--- config.mk ---
export PLATFORM = asap7
export DESIGN_NAME = stg1if
export DESIGN_NICKNAME = d
export VERILOG_FILES = /design/src/rtl/stg1if_pkg.sv /design/src/rtl/stg1if_skid.sv /design/src/rtl/stg1if.sv
export SDC_FILE = /design/constraint.sdc
export NUM_CORES = 1
export LEC_CHECK = 0
export BUFFER_PORTS_ARGS = -buffer_cell BUFx2_ASAP7_75t_R
export CORE_UTILIZATION = 54
export CORNER = BC
export CTS_BUF_LIST = BUFx4_ASAP7_75t_R BUFx8_ASAP7_75t_R
export CTS_CLUSTER_DIAMETER = 8
export DETAILED_ROUTE_END_ITERATION = 12
export PLACE_DENSITY_LB_ADDON = 0.15
export SLEW_MARGIN = 30
export SYNTH_ARGS = -nofsm -noshare
export SYNTH_HDL_FRONTEND = slang
export SYNTH_SLANG_ARGS = --single-unit
--- constraint.sdc ---
# times in ps, capacitances in fF
create_clock -name iw_clk -period 190 [get_ports iw_clk]
set_input_delay 28.5 -clock iw_clk [delete_from_list [all_inputs] [get_ports iw_clk]]
set_output_delay 28.5 -clock iw_clk [all_outputs]
set_load 2 [all_outputs]
--- src/rtl/stg1if_pkg.sv ---
// Shared sizes, state encodings and constants for the instruction fetch stage.
package stg1if_pkg;

    // Word address and instruction widths used across the fetch slice.
    localparam int SIZE_ADDR = 8;
    localparam int SIZE_DATA = 32;
    localparam int HBIT_ADDR = SIZE_ADDR - 1;
    localparam int HBIT_DATA = SIZE_DATA - 1;

    // Instruction presented to ID when there is nothing real to hand over.
    localparam logic [HBIT_DATA:0] INSTR_NOP = '0;

    // Fetch sequencer states.
    typedef enum logic [1:0] {
        ST_BOOT  = 2'd0,
        ST_FETCH = 2'd1,
        ST_HOLD  = 2'd2,
        ST_FLUSH = 2'd3
    } if_state_e;

    // Next sequential word address; the all-ones address wraps to zero.
    function automatic logic [HBIT_ADDR:0] pc_next(input logic [HBIT_ADDR:0] pc);
        return pc + 1'b1;
    endfunction

endpackage

--- src/rtl/stg1if_skid.sv ---
// One-entry pc/instr holding register used to park a response while ID stalls.
module stg1if_skid
    import stg1if_pkg::*;
(
    input  logic             iw_clk,
    input  logic             iw_rst_n,
    input  logic             iw_load,
    input  logic             iw_clear,
    input  logic [HBIT_ADDR:0] iw_pc,
    input  logic [HBIT_DATA:0] iw_instr,
    output logic [HBIT_ADDR:0] ow_pc,
    output logic [HBIT_DATA:0] ow_instr,
    output logic             ow_full
);

    logic               full_p0;
    logic [HBIT_ADDR:0] pc_p0;
    logic [HBIT_DATA:0] instr_p0;

    // Occupancy flag: load marks the entry full, clear (drain or redirect) empties it.
    always_ff @(posedge iw_clk or negedge iw_rst_n) begin
        if (!iw_rst_n) begin
            full_p0 <= 1'b0;
        end else if (iw_load) begin
            full_p0 <= 1'b1;
        end else if (iw_clear) begin
            full_p0 <= 1'b0;
        end
    end

    // Payload is only meaningful while full, so it carries no reset.
    always_ff @(posedge iw_clk) begin
        if (iw_load) begin
            pc_p0    <= iw_pc;
            instr_p0 <= iw_instr;
        end
    end

    assign ow_pc    = pc_p0;
    assign ow_instr = instr_p0;
    assign ow_full  = full_p0;

endmodule

--- src/rtl/stg1if.sv ---
// Instruction fetch stage: owns the PC, runs the imem req/ack handshake with
// one outstanding request, and presents pc/instr/valid to the IF->ID register.
module stg1if
    import stg1if_pkg::*;
#(
    parameter logic [HBIT_ADDR:0] RESET_PC = '0
) (
    input  logic               iw_clk,
    input  logic               iw_rst_n,
    input  logic               iw_stall,
    input  logic               iw_branch_valid,
    input  logic [HBIT_ADDR:0] iw_branch_pc,
    output logic               ow_imem_req,
    output logic [HBIT_ADDR:0] ow_imem_addr,
    input  logic               iw_imem_ack,
    input  logic [HBIT_DATA:0] iw_imem_rdata,
    output logic [HBIT_ADDR:0] ow_pc,
    output logic [HBIT_DATA:0] ow_instr,
    output logic               ow_valid
);

    if_state_e          state;
    logic [HBIT_ADDR:0] pc_p0;
    logic [HBIT_ADDR:0] tgt_p0;
    logic               req_p0;
    logic [HBIT_ADDR:0] addr_p0;
    logic [HBIT_ADDR:0] pc_p1;
    logic [HBIT_DATA:0] instr_p1;
    logic               vld_p1;

    logic               ack;
    logic               skid_load;
    logic               skid_clear;
    logic [HBIT_ADDR:0] skid_pc;
    logic [HBIT_DATA:0] skid_instr;
    logic               skid_full;

    // An ack is only meaningful against a request we are actually driving.
    assign ack = iw_imem_ack & req_p0;

    // Park the response when ID is stalled on a valid instruction.
    assign skid_load  = (state == ST_FETCH) && ack && !iw_branch_valid
                        && iw_stall && vld_p1;
    // Drained on the first non-stall cycle of HOLD, dropped on any redirect.
    assign skid_clear = ((state == ST_HOLD) && !iw_stall)
                        || ((state != ST_BOOT) && iw_branch_valid);

    stg1if_skid u_skid (
        .iw_clk   (iw_clk),
        .iw_rst_n (iw_rst_n),
        .iw_load  (skid_load),
        .iw_clear (skid_clear),
        .iw_pc    (pc_p0),
        .iw_instr (iw_imem_rdata),
        .ow_pc    (skid_pc),
        .ow_instr (skid_instr),
        .ow_full  (skid_full)
    );

    // Fetch sequencer with registered request and IF->ID outputs.
    always_ff @(posedge iw_clk or negedge iw_rst_n) begin
        if (!iw_rst_n) begin
            state    <= ST_BOOT;
            pc_p0    <= RESET_PC;
            tgt_p0   <= RESET_PC;
            req_p0   <= 1'b0;
            addr_p0  <= RESET_PC;
            pc_p1    <= '0;
            instr_p1 <= INSTR_NOP;
            vld_p1   <= 1'b0;
        end else begin
            case (state)
                ST_BOOT: begin
                    // A redirect during boot simply replaces the start address.
                    if (iw_branch_valid) begin
                        pc_p0   <= iw_branch_pc;
                        addr_p0 <= iw_branch_pc;
                    end else begin
                        addr_p0 <= pc_p0;
                    end
                    req_p0 <= 1'b1;
                    state  <= ST_FETCH;
                end

                ST_FETCH: begin
                    if (iw_branch_valid) begin
                        vld_p1   <= 1'b0;
                        instr_p1 <= INSTR_NOP;
                        if (ack) begin
                            // Response for the old path is dropped; restart at target.
                            pc_p0   <= iw_branch_pc;
                            addr_p0 <= iw_branch_pc;
                            req_p0  <= 1'b1;
                        end else begin
                            // Request in flight must complete before we can redirect.
                            tgt_p0 <= iw_branch_pc;
                            state  <= ST_FLUSH;
                        end
                    end else if (ack) begin
                        pc_p0   <= pc_next(pc_p0);
                        addr_p0 <= pc_next(pc_p0);
                        if (!iw_stall || !vld_p1) begin
                            pc_p1    <= pc_p0;
                            instr_p1 <= iw_imem_rdata;
                            vld_p1   <= 1'b1;
                            req_p0   <= 1'b1;
                        end else begin
                            // Response went to the skid; stop fetching until it drains.
                            req_p0 <= 1'b0;
                            state  <= ST_HOLD;
                        end
                    end else if (!iw_stall) begin
                        vld_p1   <= 1'b0;
                        instr_p1 <= INSTR_NOP;
                    end
                end

                ST_HOLD: begin
                    if (iw_branch_valid) begin
                        vld_p1   <= 1'b0;
                        instr_p1 <= INSTR_NOP;
                        pc_p0    <= iw_branch_pc;
                        addr_p0  <= iw_branch_pc;
                        req_p0   <= 1'b1;
                        state    <= ST_FETCH;
                    end else if (!iw_stall && skid_full) begin
                        pc_p1    <= skid_pc;
                        instr_p1 <= skid_instr;
                        vld_p1   <= 1'b1;
                        addr_p0  <= pc_p0;
                        req_p0   <= 1'b1;
                        state    <= ST_FETCH;
                    end
                end

                ST_FLUSH: begin
                    // Request and address stay on the old word until its ack.
                    if (iw_branch_valid) begin
                        vld_p1   <= 1'b0;
                        instr_p1 <= INSTR_NOP;
                        if (ack) begin
                            pc_p0   <= iw_branch_pc;
                            addr_p0 <= iw_branch_pc;
                            state   <= ST_FETCH;
                        end else begin
                            tgt_p0 <= iw_branch_pc;
                        end
                    end else if (ack) begin
                        pc_p0   <= tgt_p0;
                        addr_p0 <= tgt_p0;
                        state   <= ST_FETCH;
                    end else if (!iw_stall) begin
                        vld_p1   <= 1'b0;
                        instr_p1 <= INSTR_NOP;
                    end
                end

                default: begin
                    state  <= ST_BOOT;
                    req_p0 <= 1'b0;
                end
            endcase
        end
    end

    assign ow_imem_req  = req_p0;
    assign ow_imem_addr = addr_p0;
    assign ow_pc        = pc_p1;
    assign ow_instr     = instr_p1;
    assign ow_valid     = vld_p1;

endmodule

==> out/results.md, run 1 <==
| Step | Parameter | Value |
| --- | --- | --- |
| drt | Number of DRC markers in iteration 0 | 246 |
| drt | Count of TritonRoute iterations in the first routing pass | 4 |
| placed design | Cells after DPL | 929 |
| synthesis | Number of warning messages in the yosys log | 1 |
| floorplanning | Total number of placement rows | 47 |
| status | Failing checks | setup timing |
| drt | Detailed-route wire length | 2110 um |
| sta | Setup violation total in the final timing report | 24 |
| worst setup path | Maximum fanout count along the critical path | 7 |
| synthesis | Share of synthesized area occupied by flip-flops and latches | 42.4% |
| drt | Via-to-Cell Ratio | 7.02 |
| sta | Max Slew Vio Count | 0 |
| grt | Residual overflow from global routing | 0 |
| grt | Largest net degree at the start of global routing | 33 |
| worst setup path | CP max stage delay | 53 ps |
| synthesis | Synthesis-stage register bit count | 109 |
| worst setup path | Type of element launching the critical path | flop |
| status | Run status | complete, but fails checks |
| power | Clock group share of total power | 15.0% |
| grt | Vias in the first global route | 6604 |
| drt | Routed Antenna Nets | 0 |
| grt | First-pass GRT wire length | 3280 um |
| sta | Worst slew margin | 76.7% |
| clocking | TritonCTS clock tree | built |
| run | Number of max-capacitance violations reported | 0 |
| clocking | Number of sinks handled by clock tree synthesis | 109 |
| worst setup path | Kind of end point of the critical path | flop |
| power | Share of total power in sequential cells | 36.7% |
| floorplanning | I/O pin count | 95 |
| layout | Final standard cell utilization of the core | 70.9% |
| layout | Relative area change from synthesis to final layout | 29.0% |
| sta | Final setup skew | 5.33 ps |
| power | Maximum resistive drop on vdd | 8250 uV |
| synthesis | Avg Cell Area, Syn | 0.136 um2 |
| layout | Most frequent standard cell in the layout excluding fill and tap cells | BUFx2_ASAP7_75t_R |
| layout | Share of layout cells above drive strength 1 | 43.2% |
| worst setup path | Data required, critical path | 229 ps |
| sta | Min Hold Slack | 1.26 ps |
| power | Power density over the cells | 28200 nW/um2 |
| sta | Post-layout min period | 195 ps |
| floorplanning | Vertical extent of the die | 14.9 um |
| sta | Period Utilization, post-route | 103% |
| sta | Upper clock frequency limit | 5130 MHz |
| sta | Slew at the pin closest to its max-slew limit | 74.5 ps |
| power | Internal cell power | 2.01 mW |
| clocking | Maximum buffer depth of the clock tree | 2 |
| clocking | CTS HTree Levels | 3 |
| floorplanning | Horizontal die dimension | 14.9 um |
| floorplanning | Die area | 221 um2 |
| drt | Mean routed wirelength per cell | 2.02 um |
| worst setup path | Setup slack of the worst register-to-register path | -5 ps |
| floorplanning | Core outline area | 162 um2 |
| power | Net switching power | 1.24 mW |
| worst setup path | CP max-delay cell | DFFASRHQNx1_ASAP7_75t_R |
| placed design | RePlAce Congestion | 0.589 |
| worst setup path | Arrival time of the worst setup path | 234 ps |
| power | Comb power frac | 48.2% |
| placed design | Detailed Place HPWL | 1460 um |
| placed design | Instance area at placement | 104 um2 |
| clocking | TritonCTS buffer count | 9 |
| clocking | Source-to-sink clock delay at the later pin of the worst-skew pair | 54 ps |
| worst setup path | Crit Reg-Reg Startpoint | state[0] |
| worst setup path | Crit. path cell count | 7 |
| layout | Final standard cell area without fillers | 115 um2 |
| synthesis | Post-synth design cell area | 89.2 um2 |
| worst setup path | Worst setup endpoint | ow_instr[15] |
| placed design | Quantity of I/O buffers inserted on ports | 94 |
| floorplanning | Initial Util | 54.9% |
| drt | # DRC | 0 |
| worst setup path | Crit-path leading delay family | simple AND/OR/NAND/NOR gates |
| worst setup path | Capture instance of the worst register-to-register path | ow_instr[15] |
| clocking | Cell at the root of the clock tree | BUFx4_ASAP7_75t_R |
| worst setup path | Number of cell instances on the worst register-to-register path | 7 |
| layout | Count of antenna diodes in the layout | 0 |
| grt | Overall fraction of global-route tracks in use | 11.3% |
| power | Static Leak | 64.9 nW |
| clocking | Clock edge transition at the registers on the reported setup and hold paths | 28 ps |
| worst setup path | Count of buffer and inverter cells on the critical path | 3 |
| worst setup path | Beginning of the critical path | state[0] |
| sta | Setup repair after global routing missed its margin | true |
| layout | Final nets | 988 |
| synthesis | Synthesized netlist cell count | 655 |
| min path | Hold/Removal Path Class | in2reg |
| sta | Hold violation total from the final report | 0 |
| synthesis | Post-synth cell types | 38 |
| worst setup path | Type of the worst setup path | reg2reg |
| sta | Final critical-path setup slack | -4.89 ps |
| worst setup path | CP Cell Sequence | INVx3, OR3x1, OR2x6, AND4x2, BUFx3, BUFx6f, OAI22x1 |
| power | Switch share | 38.2% |
| layout | Top library cells by usage in the layout, fill and taps aside | BUFx2_ASAP7_75t_R, INVx1_ASAP7_75t_R, AO21x1_ASAP7_75t_R |
| layout | Count of placed standard cells in the final layout, fillers left out | 1042 |
| drt | Vias | 7319 |
==> stage by stage <==
step           setup slack, ps  power (mW)  setup TNS [ps]
2_1_floorplan            -13.7        2.32            -429
3_3_place_gp             -1.52        2.64           -4.04
3_5_place_dp             -3.72        2.66           -76.9
4_1_cts                  -2.24        3.17           -2.24
5_1_grt                  -8.19        3.35            -173
6_report                 -4.89        3.25           -54.8
==> registers in the layout, indices dropped and copies added (netlist names), 2 cells and up <==
| name | cells |
|---|---|
| ow_instr | 32 |
| u_skid.ow_instr | 32 |
| ow_imem_addr | 8 |
| ow_pc | 8 |
| pc_p0 | 8 |
| tgt_p0 | 8 |
| u_skid.ow_pc | 8 |
| state | 2 |
==> cell usage after synthesis (all sizes together) <==
| master | n | area share (%) |
|---|---|---|
| OA31 | 3 | 0.74 |
| AND3 | 8 | 0.78 |
| DFFASRHQN | 69 | 29 |
| AOI21 | 8 | 1.0 |
| OR2 | 7 | 0.69 |
| NAND2 | 22 | 2.2 |
| OAI21 | 15 | 2.0 |
| AO21 | 73 | 7.2 |
| OR5 | 2 | 0.26 |
| OAI22 | 32 | 5.2 |
| XOR2 | 1 | 0.18 |
| OR4 | 2 | 0.23 |
| DFFHQN | 40 | 13 |
| XNOR2 | 3 | 0.54 |
| NAND3 | 1 | 0.33 |
| OA22 | 34 | 5.6 |
| AO221 | 7 | 1.1 |
| OA21 | 34 | 3.9 |
| OR3 | 21 | 2.1 |
| AOI221 | 1 | 0.23 |
| OA211 | 23 | 3.0 |
| AND2 | 14 | 1.4 |
| AND4 | 4 | 0.47 |
| INV | 112 | 5.6 |
| TIEHI | 1 | 0.049 |
| BUF | 53 | 5.3 |
| NOR3 | 1 | 0.18 |
| AO32 | 4 | 0.52 |
| AOI22 | 9 | 1.5 |
| AOI211 | 4 | 0.78 |
| NOR2 | 47 | 4.7 |
==> cell type report <==
class	instances	area [um2]
fill	827	47.3
multi-input combinational	381	42.2
sequential	109	37.8
timing repair buffer	261	22.4
inverter	112	5.00
tie	69	3.02
tap	94	2.74
clock buffer	10	1.02
clock inverter	6	0.846
==> power groups by stage <==
stage	clock, mW	sequential (mW)	combinational [mW]
2_1_floorplan	0	1.17	1.15
3_3_place_gp	0	1.21	1.43
3_5_place_dp	0	1.22	1.44
4_1_cts	0.492	1.19	1.49
5_1_grt	0.518	1.20	1.63
6_report	0.489	1.19	1.57
==> routing by layer <==
layer	routed length, um	track usage, %
M2	771	26.5
M3	1050	22.6
M4	223	2.93
M5	63	3.12
M6	0	0
M7	0	0
==> cell families after synthesis <==
| family | share of synthesized area (%) |
|---|---|
| AOI/OAI and AO/OA | 32.7 |
| buffers and inverters | 10.9 |
| and+or+nand+nor | 13.2 |
| DFF | 42.4 |
| xor gates and xnor gates | 0.719 |
| other | 0.0490 |
==> worst min path at each step <==
stage | startpoint | to | slack (ps) | depth (start not counted)
CTS | iw_branch_pc[4] | tgt_p0[4] | 0.06 | 3
detailed placement | ow_instr[26] | ow_instr[26] | 38 | 1
finish | iw_imem_rdata[20] | u_skid.ow_instr[20] | 1 | 3
global route | iw_imem_rdata[13] | u_skid.ow_instr[13] | -1 | 3
global placement | ow_instr[27] | ow_instr[27] | 37 | 1
floorplan | iw_rst_n | ow_imem_addr[0] | 12 | 0
==> repair_timing <==
action	in CTS	in global routing
resized for setup	4	31
setup buffers	5	14
endpoints found under the hold margin	96	14
gates cloned	0	8
pin swaps	1	11
setup endpoints to repair	36	77
hold buffers	57	14
==> worst reg2reg max path, stage by stage, from the launching register on <==
cell and delay, ps:
DFFASRHQNx1_ASAP7_75t_R 53, INVx3_ASAP7_75t_R 13, OR3x1_ASAP7_75t_R 28, OR2x6_ASAP7_75t_R 23, AND4x2_ASAP7_75t_R 19, BUFx3_ASAP7_75t_R 18
BUFx6f_ASAP7_75t_R 15, OAI22x1_ASAP7_75t_R 11
(Power assumes the default switching activity.)
==> inputs of run 2 (changes only) <==
--- a/config.mk
+++ b/config.mk
@@ -6,12 +6,12 @@
 export NUM_CORES = 1
 export LEC_CHECK = 0
 export BUFFER_PORTS_ARGS = -buffer_cell BUFx2_ASAP7_75t_R
-export CORE_UTILIZATION = 54
+export CORE_UTILIZATION = 53
 export CORNER = BC
-export CTS_BUF_LIST = BUFx4_ASAP7_75t_R BUFx8_ASAP7_75t_R
 export CTS_CLUSTER_DIAMETER = 8
 export DETAILED_ROUTE_END_ITERATION = 12
 export PLACE_DENSITY_LB_ADDON = 0.15
+export SKIP_LAST_GASP = 1
 export SLEW_MARGIN = 30
 export SYNTH_ARGS = -nofsm -noshare
 export SYNTH_HDL_FRONTEND = slang
==> run 2 against run 1 <==
  * Hold slack worse by 0.24 ps
  * Total power is 0.50% lower
  * Largest cell class unchanged
  * Count of clock-buffer cells in the layout is 1 higher
  * Highest routed layer unchanged
  * The run still ends with setup timing unresolved
  * Flip-flop and latch count stayed put
  * First-iteration DRC count is 37% lower
  * Critical path type unchanged
  * Critical path depth is 1 lower
  * Critical endpoint is now ow_imem_addr[3]
==> out/results.md, run 2 (synthesis gave the netlist of run 1 again) <==
| Step | Parameter | Value |
| --- | --- | --- |
| floorplanning | Total number of placement rows | 47 |
| status | Failing checks | setup timing |
| grt | Vias in the first global route | 6639 |
| placed design | Quantity of I/O buffers inserted on ports | 94 |
| floorplanning | I/O pin count | 95 |
| layout | Share of layout cells above drive strength 1 | 42.0% |
| sta | Slew at the pin closest to its max-slew limit | 75.6 ps |
| placed design | Cells after DPL | 938 |
| drt | Routed Antenna Nets | 0 |
| grt | Residual overflow from global routing | 0 |
| layout | Count of placed standard cells in the final layout, fillers left out | 1023 |
| drt | Number of DRC markers in iteration 0 | 156 |
| floorplanning | Core outline area | 164 um2 |
| sta | Min Hold Slack | 1.02 ps |
| sta | Worst slew margin | 76.4% |
| floorplanning | Initial Util | 54.5% |
| layout | Most frequent standard cell in the layout excluding fill and tap cells | BUFx2_ASAP7_75t_R |
| worst setup path | Kind of end point of the critical path | flop |
| worst setup path | Maximum fanout count along the critical path | 5 |
| worst setup path | Type of the worst setup path | reg2reg |
| sta | Upper clock frequency limit | 5200 MHz |
| min path | Hold/Removal Path Class | in2async |
| clocking | CTS HTree Levels | 3 |
| status | Run status | complete, but fails checks |
| drt | Via-to-Cell Ratio | 7.00 |
| power | Maximum resistive drop on vdd | 8340 uV |
| clocking | Number of sinks handled by clock tree synthesis | 109 |
| sta | Setup repair after global routing missed its margin | true |
| layout | Relative area change from synthesis to final layout | 26.9% |
| layout | Final standard cell area without fillers | 113 um2 |
| worst setup path | Arrival time of the worst setup path | 231 ps |
| placed design | RePlAce Congestion | 0.581 |
| clocking | Cell at the root of the clock tree | BUFx4_ASAP7_75t_R |
| drt | # DRC | 0 |
| placed design | Detailed Place HPWL | 1520 um |
| layout | Top library cells by usage in the layout, fill and taps aside | BUFx2_ASAP7_75t_R, INVx1_ASAP7_75t_R, AO21x1_ASAP7_75t_R |
| sta | Post-layout min period | 192 ps |
| floorplanning | Die area | 224 um2 |
| sta | Final critical-path setup slack | -2.37 ps |
| drt | Count of TritonRoute iterations in the first routing pass | 4 |
| clocking | Maximum buffer depth of the clock tree | 2 |
| drt | Detailed-route wire length | 2090 um |
| worst setup path | Type of element launching the critical path | flop |
| sta | Final setup skew | 4.02 ps |
| layout | Final nets | 969 |
| worst setup path | Crit Reg-Reg Startpoint | pc_p0[2] |
| power | Static Leak | 62.8 nW |
| grt | First-pass GRT wire length | 3340 um |
| grt | Overall fraction of global-route tracks in use | 11.4% |
| sta | Max Slew Vio Count | 0 |
| run | Number of max-capacitance violations reported | 0 |
| clocking | TritonCTS clock tree | built |
| clocking | Clock edge transition at the registers on the reported setup and hold paths | 24 ps |
| placed design | Pre-CTS setup slack | -1.17 ps |
| floorplanning | Vertical extent of the die | 15.0 um |
| grt | Largest net degree at the start of global routing | 33 |
| power | Power density over the cells | 28500 nW/um2 |
| drt | Mean routed wirelength per cell | 2.04 um |
| clocking | TritonCTS buffer count | 9 |
| drt | Vias | 7159 |
| placed design | Instance area at placement | 106 um2 |
| worst setup path | Setup slack of the worst register-to-register path | -2 ps |
| worst setup path | Capture instance of the worst register-to-register path | ow_imem_addr[3] |
| sta | Period Utilization, post-route | 101% |
| sta | Hold violation total from the final report | 0 |
| worst setup path | Number of cell instances on the worst register-to-register path | 6 |
| layout | Layout filler cell count | 867 |
| clocking | Source-to-sink clock delay at the later pin of the worst-skew pair | 51 ps |
| layout | Count of antenna diodes in the layout | 0 |
| worst setup path | Data required, critical path | 228 ps |
| floorplanning | Horizontal die dimension | 15.0 um |
| sta | Setup violation total in the final timing report | 1 |
[run 2: cell types whose count changed in the layout (fill, tap and decap cells not counted), sizes merged]
cell	change
INV	-1
BUF	-17
NOR2	-1
[run 2: metrics by stage]
step	TNS (ps)	power (mW)	utilization, %
floorplan	-429	2.32	-
global placement	0	2.66	64.6
detailed placement	-1.17	2.68	64.6
CTS	-2.11	3.16	67.9
global route	-82.8	3.33	69.1
finish	-2.37	3.23	69.1
[run 2: area by class of cell]
| class | instances | area, um2 | share of cell area [%] |
|---|---|---|---|
| inverter | 112 | 5.00 | 4.42 |
| clock buffer | 11 | 1.06 | 0.940 |
| tap | 94 | 2.74 | 2.42 |
| multi-input combinational | 380 | 41.9 | 37.0 |
| sequential | 109 | 37.8 | 33.4 |
| clock inverter | 5 | 0.758 | 0.670 |
| timing repair buffer | 243 | 20.9 | 18.5 |
| tie | 69 | 3.02 | 2.67 |
[run 2: what timing repair did]
item | 4_1_cts | 5_1_grt
pin swaps | 1 | 19
setup buffers | 4 | 9
hold buffers | 44 | 11
gates resized for setup | 4 | 9
endpoints found under the setup margin | 20 | 45
hold endpoints to repair | 86 | 11
gates cloned | 0 | 1
[run 2: metal layers]
metal	vias up	wire length, um	track usage, %
M7	-	0	0
M6	0	0	0
M5	0	80	3.33
M4	76	188	3.06
M3	447	1090	24.4
M2	3941	725	24.5
M1	2695	-	-
[run 2: worst max-delay path by stage]
stage	start	to	cells after the start
2_1_floorplan	ow_imem_req	ow_instr[30]	8
3_3_place_gp	iw_stall	u_skid.ow_instr[2]	8
3_5_place_dp	iw_stall	u_skid.ow_instr[2]	8
4_1_cts	ow_imem_req	ow_imem_req	4
5_1_grt	state[0]	ow_instr[18]	7
6_report	pc_p0[2]	ow_imem_addr[3]	6
[run 2: where the power goes]
group	internal (mW)	switching, mW
sequential	1.03	0.150
clock	0.152	0.312
combinational	0.818	0.766
total	2.00	1.23
[run 2: worst max-delay path, stage by stage (launching register included)]
cell	delay [ps]
DFFASRHQNx1_ASAP7_75t_R	56
BUFx3_ASAP7_75t_R	20
OR3x1_ASAP7_75t_R	24
XNOR2x2_ASAP7_75t_R	24
AO221x1_ASAP7_75t_R	19
AO221x1_ASAP7_75t_R	19
OA21x2_ASAP7_75t_R	16
